File: src/rtl/fsqrt_issue_arbiter_if.sv
// fsqrt_issue_arbiter_if: requester, response, fsqrt-unit and status signals of the fsqrt issue arbiter
interface fsqrt_issue_arbiter_if #(parameter int NREQ = 4);
  logic [NREQ-1:0] req_valid, req_ready, rsp_valid, rsp_ready;
  logic [32*NREQ-1:0] req_x, rsp_y;
  logic fsqrt_valid, fsqrt_out_valid, busy, err;
  logic [31:0] fsqrt_x, fsqrt_y;
  modport slave (
    input req_valid, req_x, rsp_ready, fsqrt_y, fsqrt_out_valid,
    output req_ready, rsp_valid, rsp_y, fsqrt_valid, fsqrt_x, busy, err
  );
  modport master (
    output req_valid, req_x, rsp_ready, fsqrt_y, fsqrt_out_valid,
    input req_ready, rsp_valid, rsp_y, fsqrt_valid, fsqrt_x, busy, err
  );
endinterface

File: src/rtl/fsqrt_issue_arbiter.sv
// fsqrt_issue_arbiter: round-robin, credit-gated sharing of one pipelined fsqrt unit with per-requester response FIFOs
module fsqrt_issue_arbiter #(
  parameter int NREQ = 4,
  parameter int FSQRT_LAT = 3,
  parameter int RSP_DEPTH = 2
) (
  input logic sys_clk,
  input logic rst,
  fsqrt_issue_arbiter_if.slave bus
);
  localparam int IW = $clog2(NREQ);
  localparam int CW = $clog2(RSP_DEPTH + 1);
  localparam int PW = RSP_DEPTH > 1 ? $clog2(RSP_DEPTH) : 1;
  localparam int FW = $clog2(FSQRT_LAT + 2);
  logic [FW-1:0] flush_q, flush_d;
  logic [IW-1:0] ptr_q, ptr_d, gid, j, fid_q, tail_id;
  logic [NREQ-1:0] elig, gnt, pop, push, miss_v, rv;
  logic [32*NREQ-1:0] ry;
  logic found, fv_q, err_q, flushing, tail_v, push_any, miss, spur;
  logic [31:0] fx_q;
  logic [FSQRT_LAT-1:0] tv_q;
  logic [IW-1:0] tid_q [FSQRT_LAT];
  logic [CW-1:0] cnt_q [NREQ];
  logic [CW-1:0] occ_q [NREQ];
  logic [PW-1:0] rd_q [NREQ];
  logic [PW-1:0] wr_q [NREQ];
  logic [31:0] mem_q [NREQ][RSP_DEPTH];
  function automatic logic [PW-1:0] nxt(input logic [PW-1:0] p);
    return p == PW'(RSP_DEPTH - 1) ? '0 : p + 1'b1;
  endfunction
  assign flushing = flush_q != '0;
  // the issue register {fv_q,fid_q} is the tag's first stage; tv_q/tid_q then line the tail up with out_valid
  assign tail_v = tv_q[FSQRT_LAT-1];
  assign tail_id = tid_q[FSQRT_LAT-1];
  assign push_any = bus.fsqrt_out_valid & tail_v & !flushing;
  assign miss = tail_v & !bus.fsqrt_out_valid & !flushing;
  assign spur = bus.fsqrt_out_valid & !tail_v & !flushing;
  always_comb begin
    elig = '0;
    gnt = '0;
    gid = '0;
    j = '0;
    found = 1'b0;
    push = '0;
    miss_v = '0;
    pop = '0;
    rv = '0;
    ry = '0;
    for (int i = 0; i < NREQ; i++) begin
      elig[i] = bus.req_valid[i] && cnt_q[i] < CW'(RSP_DEPTH) && !flushing;
      push[i] = push_any && tail_id == IW'(i);
      miss_v[i] = miss && tail_id == IW'(i);
      rv[i] = occ_q[i] != '0;
      pop[i] = bus.rsp_ready[i] && rv[i];
      ry[32*i +: 32] = rv[i] ? mem_q[i][rd_q[i]] : '0;
    end
    for (int k = 0; k < NREQ; k++) begin
      j = IW'((int'(ptr_q) + k) % NREQ);
      if (!found && elig[j]) begin
        found = 1'b1;
        gnt[j] = 1'b1;
        gid = j;
      end
    end
    ptr_d = !found ? ptr_q : gid == IW'(NREQ - 1) ? '0 : gid + 1'b1;
    flush_d = flushing ? flush_q - 1'b1 : flush_q;
  end
  always_ff @(posedge sys_clk or negedge rst) begin
    if (!rst) begin
      flush_q <= FW'(FSQRT_LAT + 1);
      ptr_q <= '0;
      fv_q <= 1'b0;
      fid_q <= '0;
      fx_q <= '0;
      err_q <= 1'b0;
      tv_q <= '0;
      for (int k = 0; k < FSQRT_LAT; k++) tid_q[k] <= '0;
      for (int i = 0; i < NREQ; i++) begin
        cnt_q[i] <= '0;
        occ_q[i] <= '0;
        rd_q[i] <= '0;
        wr_q[i] <= '0;
      end
    end else begin
      flush_q <= flush_d;
      ptr_q <= ptr_d;
      fv_q <= found;
      fid_q <= gid;
      fx_q <= found ? bus.req_x[32*gid +: 32] : fx_q;
      err_q <= err_q | miss | spur;
      tv_q[0] <= fv_q;
      tid_q[0] <= fid_q;
      for (int k = 1; k < FSQRT_LAT; k++) begin
        tv_q[k] <= tv_q[k-1];
        tid_q[k] <= tid_q[k-1];
      end
      // a missing result returns its credit so the requester cannot lock up
      for (int i = 0; i < NREQ; i++) begin
        cnt_q[i] <= cnt_q[i] + CW'(gnt[i]) - CW'(pop[i]) - CW'(miss_v[i]);
        occ_q[i] <= occ_q[i] + CW'(push[i]) - CW'(pop[i]);
        wr_q[i] <= push[i] ? nxt(wr_q[i]) : wr_q[i];
        rd_q[i] <= pop[i] ? nxt(rd_q[i]) : rd_q[i];
      end
    end
  end
  always_ff @(posedge sys_clk)
    for (int i = 0; i < NREQ; i++)
      if (push[i]) mem_q[i][wr_q[i]] <= bus.fsqrt_y;
  assign bus.req_ready = gnt;
  assign bus.rsp_valid = rv;
  assign bus.rsp_y = ry;
  assign bus.fsqrt_valid = fv_q;
  assign bus.fsqrt_x = fx_q;
  assign bus.err = err_q;
  assign bus.busy = fv_q | (|tv_q) | (|rv);
endmodule

File: src/flat_wrapper.sv
// flat-port wrapper written by rule: the top's interface ports become plain ports
module fsqrt_issue_arbiter_flat 
#(
  parameter int NREQ = 4,
  parameter int FSQRT_LAT = 3,
  parameter int RSP_DEPTH = 2
)
  (sys_clk, rst, bus_req_valid, bus_req_x, bus_rsp_ready, bus_fsqrt_y, bus_fsqrt_out_valid, bus_req_ready, bus_rsp_valid, bus_rsp_y, bus_fsqrt_valid, bus_fsqrt_x, bus_busy, bus_err);
  fsqrt_issue_arbiter_if #(.NREQ(NREQ)) bus_i ();
  input logic sys_clk;
  input logic rst;
  input wire logic [$bits(bus_i.req_valid)-1:0] bus_req_valid;
  input wire logic [$bits(bus_i.req_x)-1:0] bus_req_x;
  input wire logic [$bits(bus_i.rsp_ready)-1:0] bus_rsp_ready;
  input wire logic [$bits(bus_i.fsqrt_y)-1:0] bus_fsqrt_y;
  input wire logic [$bits(bus_i.fsqrt_out_valid)-1:0] bus_fsqrt_out_valid;
  output wire logic [$bits(bus_i.req_ready)-1:0] bus_req_ready;
  output wire logic [$bits(bus_i.rsp_valid)-1:0] bus_rsp_valid;
  output wire logic [$bits(bus_i.rsp_y)-1:0] bus_rsp_y;
  output wire logic [$bits(bus_i.fsqrt_valid)-1:0] bus_fsqrt_valid;
  output wire logic [$bits(bus_i.fsqrt_x)-1:0] bus_fsqrt_x;
  output wire logic [$bits(bus_i.busy)-1:0] bus_busy;
  output wire logic [$bits(bus_i.err)-1:0] bus_err;
  assign bus_i.req_valid = bus_req_valid;
  assign bus_i.req_x = bus_req_x;
  assign bus_i.rsp_ready = bus_rsp_ready;
  assign bus_i.fsqrt_y = bus_fsqrt_y;
  assign bus_i.fsqrt_out_valid = bus_fsqrt_out_valid;
  assign bus_req_ready = bus_i.req_ready;
  assign bus_rsp_valid = bus_i.rsp_valid;
  assign bus_rsp_y = bus_i.rsp_y;
  assign bus_fsqrt_valid = bus_i.fsqrt_valid;
  assign bus_fsqrt_x = bus_i.fsqrt_x;
  assign bus_busy = bus_i.busy;
  assign bus_err = bus_i.err;
  fsqrt_issue_arbiter #(.NREQ(NREQ), .FSQRT_LAT(FSQRT_LAT), .RSP_DEPTH(RSP_DEPTH)) u_core (.sys_clk(sys_clk), .rst(rst), .bus(bus_i));
endmodule
File: config.mk
export PLATFORM = ihp-sg13g2
export DESIGN_NAME = fsqrt_issue_arbiter_flat
export DESIGN_NICKNAME = d
export VERILOG_FILES = /design/src/rtl/fsqrt_issue_arbiter_if.sv /design/src/rtl/fsqrt_issue_arbiter.sv /design/src/flat_wrapper.sv
export SDC_FILE = /design/constraint.sdc
export NUM_CORES = 1
export LEC_CHECK = 0
export ABC_AREA = 0
export BUFFER_PORTS_ARGS = -buffer_cell sg13g2_buf_2
export CORE_ASPECT_RATIO = 1.1
export CORE_MARGIN = 20
export CORE_UTILIZATION = 51
export CTS_BUF_LIST = sg13g2_buf_8 sg13g2_buf_16
export DETAILED_ROUTE_END_ITERATION = 12
export PLACE_DENSITY = 0.79
export REMOVE_ABC_BUFFERS = 1
export SYNTH_ARGS = -nofsm -noshare
export SYNTH_HDL_FRONTEND = slang
export SYNTH_SLANG_ARGS = --single-unit
File: constraint.sdc
create_clock -name sys_clk -period 1.25 [get_ports sys_clk]
set_input_delay 0.1875 -clock sys_clk [delete_from_list [all_inputs] [get_ports sys_clk]]
set_output_delay 0.1875 -clock sys_clk [all_outputs]
set_load 0.01 [all_outputs]
# Word-level counts from Yosys, hierarchy flattened
# Memories as Yosys holds them, arrays and structs flattened.
# Cells that the tools add are included.
# word_totals
reg_bits	74
mem_bits_rw	256
input_bits	171
out_inout_bits	171
wordCells	236
n_memories	1
# classes
add_sub_neg	33
magnitude_cmp	24
n_eq_ne	4
n_shift	1
mux	78
bitwise_logic	21
n_reduce_logical	48
# mem_list
memory	words	word_bits	read_ports	rd_ports_with_merged_regs	write_ports	line	source
u_core.mem_q	4	64	4	0	1	fsqrt_issue_arbiter.sv:27	logic [31:0] mem_q [NREQ][RSP_DEPTH];
# ops
op	count
two-way mux 32 bit	20
two-way mux 64 bit	10
OR reduction 64 bit	3
demux 32 bit (select 1 bit)	4
variable part select 128 x 8 -> 32 bit	1
logical AND 1 bit	31
two-way mux 1 bit	24
subtractor 2 x 1 -> 2 bit	12
adder 2 x 1 -> 2 bit	8
>= comparator 2 bit (second input constant)	8
two-way mux 2 bit	8
two-way mux 4 bit	4
inverter 1 -> 2 bit	8
< comparator 2 x 3 -> 1 bit (second input constant)	4
OR 4 bit	3
adder 1 bit (second input constant)	8
binary-select mux 1 bit (select 2 bit)	4
demux 1 bit (select 2 bit)	4
>= comparator 2 x 1 -> 1 bit (second input constant)	4
< comparator 2 x 1 -> 1 bit (second input constant)	4
< comparator 2 bit (second input constant)	4
nonzero test 2 bit	4
AND 1 bit	6
equality test 2 bit (second input constant)	3
10 further kinds	20

# Longest topological paths before layout
# Gate-level depths: netlist (run 1).
# logic_depth
depth_word	18
ltp_mapped	10
ltp_nobuf	7

# Worst setup path after synthesis (run 1)
# No wires, ideal clock.
# synth_timing
path_type	register -> register
startpoint	register u_core.flush_q[0]
endpoint	memory u_core.mem_q[0][34] (netlist bit)
setup_time_ns	0.122
arrival_ns	1.126
path_slack_ns	0.002
stages_incl_launch_ff	9
path_buffers	3
period_less_slack_ns	1.248
cell_sequence	dfrbpq_1 -> nor2_2 -> and2_1 -> buf_8 -> nand4_1 -> buf_4 -> nor2_2 -> buf_8 -> mux2_1
# synth_between
elab_chain_cells	10
word_cells_on_any_way	26
# synth_lines
element	line	source
start: declaration	fsqrt_issue_arbiter.sv:15	logic [FW-1:0] flush_q, flush_d;
start signal: assignment	fsqrt_issue_arbiter.sv:70	flush_q <= FW'(FSQRT_LAT + 1);
start signal: assignment	fsqrt_issue_arbiter.sv:85	flush_q <= flush_d;
nonzero test 3 bit *	fsqrt_issue_arbiter.sv:31	assign flushing = flush_q != '0;
zero test 1 bit *	fsqrt_issue_arbiter.sv:35	assign push_any = bus.fsqrt_out_valid & tail_v & !flushing;
AND 1 bit *	fsqrt_issue_arbiter.sv:35	
logical AND 1 bit	fsqrt_issue_arbiter.sv:51	push[i] = push_any && tail_id == IW'(i);
two-way mux 1 bit	fsqrt_issue_arbiter.sv:108	if (push[i]) mem_q[i][wr_q[i]] <= bus.fsqrt_y;
two-way mux 64 bit (implied by the code)	fsqrt_issue_arbiter.sv:108	
OR reduction 64 bit (no source line)	n/a	
two-way mux 2 bit (no source line) / two-way mux 64 bit (equally long branches) (3 in series)	n/a	
end: declaration	fsqrt_issue_arbiter.sv:27	
# Mark *: on every way between the ends. The rest lies on a longest branch, timed or not.

# Worst setup path in the final report (run 1)
# layout_timing
startpoint	register u_core.cnt_q[5] (netlist bit)
endpoint	output bus_req_ready[2]
# layout_between
elab_chain_cells	15
word_cells_on_any_way	27
# layout_lines
element	line	source
start: declaration	fsqrt_issue_arbiter.sv:23	logic [CW-1:0] cnt_q [NREQ];
start signal: indexed assignment	fsqrt_issue_arbiter.sv:99	cnt_q[i] <= cnt_q[i] + CW'(gnt[i]) - CW'(pop[i]) - CW'(miss_v[i]);
< comparator 2 bit *	fsqrt_issue_arbiter.sv:50	elig[i] = bus.req_valid[i] && cnt_q[i] < CW'(RSP_DEPTH) && !flushing;
logical AND 1 bit * (2 in series)	fsqrt_issue_arbiter.sv:50	
binary-select mux 1 bit (select 2 bit)	fsqrt_issue_arbiter.sv:59	if (!found && elig[j]) begin
two-way mux 1 bit (implied by the code)	fsqrt_issue_arbiter.sv:59	
two-way mux 1 bit	fsqrt_issue_arbiter.sv:59	
zero test 1 bit	fsqrt_issue_arbiter.sv:59	
logical AND 1 bit	fsqrt_issue_arbiter.sv:59	
two-way mux 1 bit	fsqrt_issue_arbiter.sv:59	
zero test 1 bit	fsqrt_issue_arbiter.sv:59	
logical AND 1 bit	fsqrt_issue_arbiter.sv:59	
two-way mux 1 bit	fsqrt_issue_arbiter.sv:59	
zero test 1 bit	fsqrt_issue_arbiter.sv:59	
logical AND 1 bit	fsqrt_issue_arbiter.sv:59	
two-way mux 4 bit *	fsqrt_issue_arbiter.sv:59	
end: declaration	flat_wrapper.sv:17	output wire logic [$bits(bus_i.req_ready)-1:0] bus_req_ready;
# Mark *: on every way between the ends. The rest lies on a longest branch, timed or not. The select of a mux whose other input is x is not followed.

==> results.md, run 1 <==
- Outcome: finished with violations
- Failing checks: negative setup slack
- Critical path's slowest cell: dfrbpq_1
- Io pins: ~340
- Port bufs: 341
- Final cell count without fillers: between 2000 and 2500
- Largest cells by area after synthesis: dfrbpq_1 (54%), mux2_1 (19%), a21oi_1 (4.3%)
- Post-route ant nets: 0
- Max Slew Vio Count: 0
- Core Area: approximately 58000 um^2
- CP arrival: ~1.3 ns
- Max-cap viol count: 0
- Synthesized instance count: 1541
- CTS Root Cell: buf_8
- CTS buffer count: 51
- Worst reg2reg setup slack: -0.17 ns
- CTS tree: built
- DIE WIDTH: between 200 and 300 um
- Synthesized area: ~30000 um^2
- Worst VDD drop: approximately 22 mV
- Pwr Total: between 50 and 60 mW
- Hold Vio Cnt, Final: 0
- Crit-path max FO: 3
- Required time of the critical path: between 1 and 1.5 ns
- Syn. warnings: 1
- Distinct cells, synth: 34
- Post-layout util: a little under 80%
- Initial antenna violation count: 0
- Share of the synthesized area in the top cell type: roughly 54%
- RR Endpoint: u_core.mem_q[2][41]
- Power per cell area: 1260 nW/um^2
- Count of final setup violators: ~300
- Critical Path, Cell by Cell: buf_2, nor2b_2, buf_2, nor2_2, a221oi_1, nor3_2, buf_2, buf_2
- Clk slew on worst S/H paths: ~0.030 ns
- Worst clock skew: ~0.014 ns
- Register area share after synthesis: 53.9%
- F_max: a little under 0.7 GHz
- Row Count: 66
- DP HPWL: approximately 54000 um
- Layout area overhead: 48.7%
- Leakage: between 1000 and 1500 nW
- CTS Buffer Depth: 3
- CP endpoint kind: primary output
- # Taps: 0
- Final Cycle Share: 115%
- Grt ovf: 0
- Initial drt markers: 1017
- Skew-Pair Late Insertion Delay: roughly 0.33 ns
- FF+latch count, synth: 330
- Vias in the first global route: approximately 15000
- # diodes: 0
- Slew @ Worst Pin: between 0.2 and 0.3 ns
- WL per Instance: about 34 um
- H-tree levels: 3
- First-pass GRT wire length: between 100000 and 150000 um
- Die ar.: between 70000 and 80000 um^2
- Routed WL: approximately 84000 um
- Vias: 14557
- CP top delay family: buffers and inverters
- Worst r2r path cells: 9
- Critical path's largest stage delay: between 0.15 and 0.2 ns
- Ratio of cells with drive above 1 in the final layout: about a third
- Largest net degree at the start of global routing: 9
- CTS sink cnt: 330
- Worst r2r src: u_core.flush_q[1]
- WL Metal2: roughly 45000 um
- Tot GR Track Use: a little under an eighth
- Yosys top cell by area: dfrbpq_1
- CP startpoint kind: register
- Hold buffers post-CTS: 0
- Worst slack at placement: -0.188 ns
- Aggregate negative setup slack: -21.55 ns
- Die height: a little under 300 um
- Main synth FF type: dfrbpq_1
- First-pass DRT Iterations: 5
- Final min period: 1.44 ns
- Most instantiated cells after synthesis: dfrbpq_1 (330), mux2_1 (320), nand2_1 (147)
- CP most frequent cell: buf_2
- Max-fanout violation count: 0
- Worst Hold Class: primary input to asynchronous set/reset pin
- Number of remaining DRC errors: 0
- Cell count after placement: between 2000 and 2500
- # nets final: 2594
- Relative slew slack: roughly nine tenths
- CP Class: register to primary output
- Metal3 wire length: between 30000 and 40000 um
- Syn Area/Cell: 19.5 um^2
- Count leader, synth: dfrbpq_1
- RSZ-0062 raised after global routing: yes
- Initial Util: a little over half
- WP buf/inv: 4
- Vias per Instance: approximately 6.0
- Routed wl Metal4: around 4600 um
- Final setup margin: -0.191 ns
- GPL Wtd Cong: approximately 0.64
## worst max-delay path by stage
stage	cells past startpoint	slack, ns	startpoint	end
global route	8	-0.31	u_core.cnt_q[5]	bus_req_ready[2]
detailed placement	10	-0.19	bus_req_valid[2]	u_core.bus.fsqrt_x[5]
CTS	8	-0.18	u_core.cnt_q[5]	bus_req_ready[2]
global placement	10	-0.12	bus_req_valid[2]	u_core.bus.fsqrt_x[7]
finish	8	-0.19	u_core.cnt_q[5]	bus_req_ready[2]
floorplan	6	-1.92	u_core.flush_q[0]	u_core.bus.fsqrt_x[0]
## cell usage in the layout, fill, tap and decap left out, types with 15 or more instances in the layout
master and n:
nor2_1 37, nand2_1 128, buf_16 132, a21oi_1 33, nand2b_1 129, inv_1 136
dfrbpq_2 15, a221oi_1 41, buf_2 369, xnor2_1 27, mux2_1 320, buf_1 121
buf_8 131, a21oi_2 109, dfrbpq_1 315, tiehi 256, nand2_2 26
## sequential cells by signal, indices dropped and copies added, names as in the netlist, 4 cells and up
signal and flops:
u_core.cnt_q 8, u_core.wr_q 4, u_core.rd_q 4, u_core.bus.fsqrt_x 32, u_core.mem_q 256, u_core.tid_q 4
u_core.occ_q 8
## area by class of cell
class,instances,area (um^2)
inverter,146,831
multi-input combinational,934,12300
fill,1891,13000
timing repair buffer,704,11000
tie,256,1860
sequential,330,16200
clock buffer,58,2430
## where the power goes
group / switching, mW / total (mW) / internal [mW]
Clock: 3.30 / 9.49 / 6.19
Sequential: 2.18 / 23.5 / 21.3
Combinational: 9.58 / 23.4 / 13.8
Total: 15.1 / 56.4 / 41.3
## metrics by stage
step,hold slack [ns],area (um^2)
5_1_grt,0.0550,44600
6_report,0.0863,44600
3_3_place_gp,0.186,36600
3_5_place_dp,0.185,36600
4_1_cts,0.0625,42300
2_1_floorplan,0.184,30400
## layer usage
metal	share of wire, %	vias to the layer above	GRT usage (%)
Metal1	-	6927	-
Metal2	54	7036	30.2
Metal3	41	590	18.6
Metal4	5.5	4	0.479
Metal5	0.014	-	0
## what timing repair did
| action | 4_1_cts | 5_1_grt |
|---|---|---|
| setup buffers | 89 | 46 |
| resized for setup | 321 | 231 |
| hold endpoints to repair | 0 | 0 |
| pin swaps | 97 | 124 |
| setup endpoints to repair | 351 | 426 |
## cell families after synthesis
group                     after synthesis  synth area share (%)
and+or+nand+nor                       388                  11.0
DFF                                   330                  53.9
muxes                                 320                  19.4
buffers and inverters                 276                  7.56
AOI/OAI and AO/OA                     197                  6.77
xor gates and xnor gates               29                  1.40
other                                   1                0.0242
Note: power is estimated with default switching activity, not from simulation.
==> run 2, diff against run 1 <==
BUFFER_PORTS_ARGS = not set   (was -buffer_cell sg13g2_buf_2)
CORE_UTILIZATION = 53   (was 51)
CTS_CLUSTER_SIZE = 7   (was not set)
DONT_BUFFER_PORTS = 1   (was not set)
PLACE_DENSITY = 0.74   (was 0.79)
SETUP_SLACK_MARGIN = 0.05   (was not set)
==> results.md, run 2 (synthesis results as in run 1) <==
- WL per Instance: 33.5 um (was 34.5 um)
- First-pass DRT Iterations: 5 (unchanged)
- Commonest non-fill, non-tap cell in the layout: mux2_1 (was buf_2)
- Layout area overhead: 35.5% (was 48.7%)
- Max reg flops: 256 (unchanged)
- Routed wl Metal4: 1570 um (was 4570 um)
- Number of remaining DRC errors: 0 (unchanged)
- Vias in the first global route: 12870 (was 14564)
- Leakage: 1380 nW (was 1350 nW)
- First-pass GRT wire length: 100000 um (was 110000 um)
- Skew-Pair Late Insertion Delay: 0.32 ns (was 0.33 ns)
- Pwr Total: 51.6 mW (was 56.4 mW)
- Worst r2r src: u_core.cnt_q[1] (was u_core.flush_q[1])
- Initial antenna violation count: 0 (unchanged)
- Metal3 wire length: 30900 um (was 34100 um)
- Die ar.: 77300 um^2 (was 79800 um^2)
- Final setup margin: -0.161 ns (was -0.191 ns)
- Worst Hold Class: primary input to asynchronous set/reset pin (unchanged)
- Outcome: finished with violations (unchanged)
- DIE WIDTH: 267 um (was 271 um)
- GPL Wtd Cong: 0.660 (was 0.638)
- Worst VDD drop: 31.1 mV (was 21.8 mV)
- CP startpoint kind: register (unchanged)
- Initial Util: 53.9% (was 52.1%)
- Relative slew slack: 89.2% (was 88.9%)
- Final min period: 1.41 ns (was 1.44 ns)
- Post-layout util: 73.0% (was 77.4%)
- Routed WL: 70100 um (was 83700 um)
- Final Cycle Share: 113% (was 115%)
- CTS tree: built (unchanged)
- Max-fanout violation count: 0 (unchanged)
- RSZ-0062 raised after global routing: yes (unchanged)
- # diodes: 0 (unchanged)
- CP endpoint kind: register (was primary output)
- CTS Buffer Depth: 3 (unchanged)
- CP startpoint: u_core.cnt_q[1] (was u_core.cnt_q[5])
- Initial drt markers: 616 (was 1017)
- Failing checks: negative hold slack, negative setup slack (was negative setup slack)
- Row Count: 65 (was 66)
- # nets final: 2261 (was 2594)
- Die height: 290 um (was 294 um)
- Register Area: 16200 um^2 (unchanged)
- Max-cap viol count: 0 (unchanged)
- CTS Root Cell: buf_8 (unchanged)
- Required time of the critical path: 1.43 ns (was 1.06 ns)
- Count of final setup violators: 286 (was 299)
- Clk slew on worst S/H paths: 0.03 ns (about the same)
- CP arrival: 1.59 ns (was 1.25 ns)
- CTS buffer count: 57 (was 51)
- Worst clock skew: 0.00970 ns (was 0.0142 ns)
- Multi-input logic area: 12400 um^2 (was 12300 um^2)
- Largest net degree at the start of global routing: 69 (was 9)
- Vias per Instance: 5.96 (was 6.00)
- Core Area: 55700 um^2 (was 57600 um^2)
- Grt ovf: 0 (unchanged)
- DP HPWL: 49000 um (was 54000 um)
- WL Metal2: 37600 um (was 45000 um)
- Aggregate negative setup slack: -17.43 ns (was -21.55 ns)
- Crit-path max FO: 2 (was 3)
- CP Class: register to register (was register to primary output)
- Vias: 12449 (was 14557)
- Power per cell area: 1270 nW/um^2 (was 1260 nW/um^2)
- Fillcell total: 2081 (was 1891)
- Tot GR Track Use: 11.2% (was 12.0%)
- Max Slew Vio Count: 0 (unchanged)
- Commonest cells after routing, fill and taps aside: mux2_1 (320), dfrbpq_1 (315), tiehi (256) (was buf_2 (369), mux2_1 (320), dfrbpq_1 (315))
- F_max: 0.709 GHz (was 0.694 GHz)
- # Taps: 0 (unchanged)
- CTS sink cnt: 330 (unchanged)
- Io pins: 342 (unchanged)
- Ratio of cells with drive above 1 in the final layout: 23.3% (was 34.1%)
- Worst hold slack: -0.00990 ns (was 0.0863 ns)
- Port bufs: 0 (was 341)
- Hold Vio Cnt, Final: 6 (was 0)
- Post-route ant nets: 0 (unchanged)
- Slew @ Worst Pin: 0.270 ns (was 0.278 ns)
- H-tree levels: 3 (unchanged)
## run 2: cell count changes in the layout (fill, tap and decap cells not counted), moves of 16 or more
| cell | change |
|---|---|
| buf_16 | -31 |
| buf_2 | -320 |
| a21oi_1 | -22 |
| buf_8 | -16 |
| dlygate4sd3_1 | +37 |
| a21oi_2 | +22 |
| buf_1 | -20 |
## run 2: through the flow
step | hold WS (ns) | setup WS, ns | instance area (um^2) | instances
6_report | -0.00990 | -0.161 | 40700 | 2090
3_5_place_dp | 0.186 | -0.115 | 33300 | 1902
2_1_floorplan | 0.184 | -1.92 | 30400 | 1666
5_1_grt | 0.00343 | -0.228 | 40700 | 2090
4_1_cts | -0.0311 | -0.115 | 39400 | 2072
3_3_place_gp | 0.185 | -0.117 | 33300 | 1902
## run 2: per-layer routing
metal   global-route usage, %  up-vias  share of wire, %
Metal2                   27.8     5945                54
Metal4                  0.134        0               2.2
Metal3                   18.0      256                44
Metal1                      -     6248                 -
Metal5                      0        -                 0
## run 2: critical path: stages (launching register included)
cell	delay [ns]
dfrbpq_1	0.18
nand2b_2	0.12
buf_2	0.08
buf_1	0.07
a21oi_2	0.08
buf_2	0.09
and3_1	0.13
a221oi_1	0.07
a221oi_1	0.28
xnor2_1	0.15
## run 2: power breakdown
part | switching (mW) | internal (mW) | total (mW)
clock network | 3.17 | 6.19 | 9.36
registers | 2.16 | 21.3 | 23.5
logic | 8.04 | 10.7 | 18.7
total | 13.4 | 38.2 | 51.6
## run 2: timing repair
item	CTS	global route
hold buffers	34	3
cloned	0	0
endpoints found under the setup margin	426	427
resized for setup	348	148
pin swaps	65	78
endpoints found under the hold margin	257	9
setup buffers	77	28
## run 2: cell type report
type / instances / share of cell area (%)
Inverter: 146 / 2.05
Clock buffer: 58 / 5.99
Clock inverter: 1 / 0.0134
Sequential cell: 330 / 39.8
Tie cell: 256 / 4.57
Multi-Input combinational cell: 934 / 30.5
Timing Repair Buffer: 365 / 17.0
## run 2: final timing paths
kind                       slack (ns)  cells past startpoint                     end
max                             -0.16                      9         u_core.cnt_q[1]
min                             -0.01                      0  u_core.bus.fsqrt_x[28]
max reg2reg                     -0.16                      9         u_core.cnt_q[1]
min reg2reg                      0.19                      0         u_core.tid_q[2]
max in group asynchronous        0.71                      1  u_core.bus.fsqrt_x[24]
min in group sys_clk             0.03                      1     u_core.mem_q[2][33]
==> run 3, diff against run 2 <==
CELL_PAD_IN_SITES_DETAIL_PLACEMENT = 0   (was not set)
CELL_PAD_IN_SITES_GLOBAL_PLACEMENT = 1   (was not set)
CORE_UTILIZATION = 46   (was 53)
PLACE_DENSITY = not set   (was 0.74)
PLACE_DENSITY_LB_ADDON = 0.1   (was not set)
==> results.md, run 3 (synthesis results as in run 1) <==
- Final setup margin: -0.133 ns (was -0.161 ns)
- Commonest non-fill, non-tap cell in the layout: mux2_1 (unchanged)
- WL per Instance: 31.3 um (was 33.5 um)
- RSZ-0062 raised after global routing: yes (unchanged)
- Critical Path, Cell by Cell: nand2b_1, buf_2, a22oi_1, nand2b_1, nand3b_1, buf_8, buf_4, buf_16, buf_1, mux2_1, a221oi_1 (was nand2b_2, buf_2, buf_1, a21oi_2, buf_2, and3_1, a221oi_1, a221oi_1, xnor2_1)
- Port bufs: 0 (unchanged)
- Required time of the critical path: 1.42 ns (was 1.43 ns)
- H-tree levels: 3 (unchanged)
- Power per cell area: 1260 nW/um^2 (was 1270 nW/um^2)
- WP buf/inv: 5 (was 3)
- Vias: 11754 (was 12449)
- Worst clock skew: 0.00689 ns (was 0.00970 ns)
- # diodes: 0 (unchanged)
- Final Cycle Share: 111% (was 113%)
- CP arrival: 1.56 ns (was 1.59 ns)
- Critical path's slowest cell: dfrbpq_2 (was a221oi_1)
- F_max: 0.723 GHz (was 0.709 GHz)
- DP HPWL: 49000 um (about the same)
- CP startpoint kind: register (unchanged)
- Pwr Total: 53.1 mW (was 51.6 mW)
- Count of final setup violators: 257 (was 286)
- Aggregate negative setup slack: -9.58 ns (was -17.43 ns)
- Hold Vio Cnt, Final: 6 (unchanged)
- DIE WIDTH: 283 um (was 267 um)
- Initial drt markers: 433 (was 616)
- CTS tree: built (unchanged)
- Skew-Pair Late Insertion Delay: 0.32 ns (about the same)
- Initial Util: 46.7% (was 53.9%)
- GPL Wtd Cong: 0.632 (was 0.660)
- GRT Metal4 Usage: 0% (was 0.134%)
- GRT Max-Usage Layer: Metal2 (unchanged)
- Largest net degree at the start of global routing: 65 (was 69)
- Crit-path max FO: 6 (was 2)
- Die ar.: 87300 um^2 (was 77300 um^2)
- First-pass DRT Iterations: 5 (unchanged)
- Die height: 308 um (was 290 um)
- Max Slew Vio Count: 0 (unchanged)
- CTS Buffer Depth: 3 (unchanged)
- CP endpoint kind: register (unchanged)
- Tot GR Track Use: 9.69% (was 11.2%)
- Io pins: 342 (unchanged)
- Leakage: 1810 nW (was 1380 nW)
- CP Class: register to register (unchanged)
- Ratio of cells with drive above 1 in the final layout: 24.6% (was 23.3%)
- Grt Metal3 use: 16.5% (was 18.0%)
- Failing checks: negative hold slack, negative setup slack (unchanged)
- Commonest cells after routing, fill and taps aside: mux2_1 (320), dfrbpq_1 (313), tiehi (256) (was mux2_1 (320), dfrbpq_1 (315), tiehi (256))
- Max-fanout violation count: 0 (unchanged)
- Vias in the first global route: 12826 (was 12870)
- Layout area overhead: 40.1% (was 35.5%)
- CP top delay family: buffers and inverters (was compound AO/OA/AOI/OAI gates)
- # nets final: 2289 (was 2261)
- # Taps: 0 (unchanged)
- Worst VDD drop: 26.1 mV (was 31.1 mV)
- Routed WL: 66200 um (was 70100 um)
- First-pass GRT wire length: 97100 um (was 100000 um)
- Final min period: 1.38 ns (was 1.41 ns)
- Relative slew slack: 90.1% (was 89.2%)
- Grt ovf: 0 (unchanged)
- CTS Root Cell: buf_8 (unchanged)
- Row Count: 70 (was 65)
- Worst hold slack: -0.0166 ns (was -0.00990 ns)
- Vias per Instance: 5.55 (was 5.96)
- Number of remaining DRC errors: 0 (unchanged)
- Max reg flops: 256 (unchanged)
- Worst Hold Class: primary input to asynchronous set/reset pin (unchanged)
- Outcome: finished with violations (unchanged)
- GRT Metal2 Usage: 22.8% (was 27.8%)
- Critical path's largest stage delay: 0.18 ns (was 0.28 ns)
- Post-route ant nets: 0 (unchanged)
- CP most frequent cell: nand2b_1
- Clk slew on worst S/H paths: 0.02 ns (was 0.03 ns)
- Slew @ Worst Pin: 0.249 ns (was 0.270 ns)
- Core Area: 64300 um^2 (was 55700 um^2)
- CTS buffer count: 57 (unchanged)
- CTS sink cnt: 330 (unchanged)
- Initial antenna violation count: 0 (unchanged)
- Max-cap viol count: 0 (unchanged)
[run 3: cell count changes in the layout (fill, tap and decap cells not counted), sizes merged]
cell         change
buf             +30
dlygate4sd3      -2
[run 3: stage by stage]
step | instance area (um^2) | std cells | util (%) | setup WS [ns]
2_1_floorplan | 30400 | 1666 | - | -1.92
3_3_place_gp | 33400 | 1900 | 52.0 | -0.114
3_5_place_dp | 33400 | 1900 | 52.0 | -0.163
4_1_cts | 39800 | 2069 | 62.0 | -0.106
5_1_grt | 42000 | 2118 | 65.4 | -0.210
6_report | 42000 | 2118 | 65.4 | -0.133
[run 3: worst paths after layout]
check	startpoint	end	slack [ns]	cells after the start
max in group asynchronous	rst	u_core.bus.fsqrt_x[5]	0.49	2
hold reg to reg	u_core.tid_q[4]	u_core.tid_q[2]	0.19	0
min in group sys_clk	bus_rsp_ready[0]	u_core.occ_q[7]	0.04	3
setup / recovery	u_core.cnt_q[1]	u_core.bus.fsqrt_x[27]	-0.13	11
hold / removal	rst	u_core.bus.fsqrt_x[9]	-0.02	0
setup reg to reg	u_core.cnt_q[1]	u_core.bus.fsqrt_x[27]	-0.13	11
[run 3: layout make-up]
class / count / area [um^2]
flip-flops and latches: 330 / 16200
inverters: 146 / 840
clock buffers: 58 / 2430
fillers: 2969 / 22200
multi-input cells: 934 / 12400
tie cells: 256 / 1860
repair buffers: 393 / 8260
clock inverters: 1 / 5.44
[run 3: report_power, final]
group / total, mW / switching [mW] / internal, mW
clock: 9.37 / 3.18 / 6.19
sequential: 23.4 / 2.09 / 21.3
combinational: 20.3 / 7.94 / 12.4
[run 3: routing by layer]
metal	up-vias	part of all wire, %	wire [um]
Metal2	5358	52	34500
Metal4	0	1.2	821
Metal3	92	47	31000
Metal1	6304	-	-
Metal5	-	0	0
[run 3: what timing repair did]
action,4_1_cts,5_1_grt
setup endpoints to repair,410,425
hold buffers,34,1
pin swaps,103,115
endpoints found under the hold margin,267,2
gates resized for setup,367,199
setup buffers,86,60
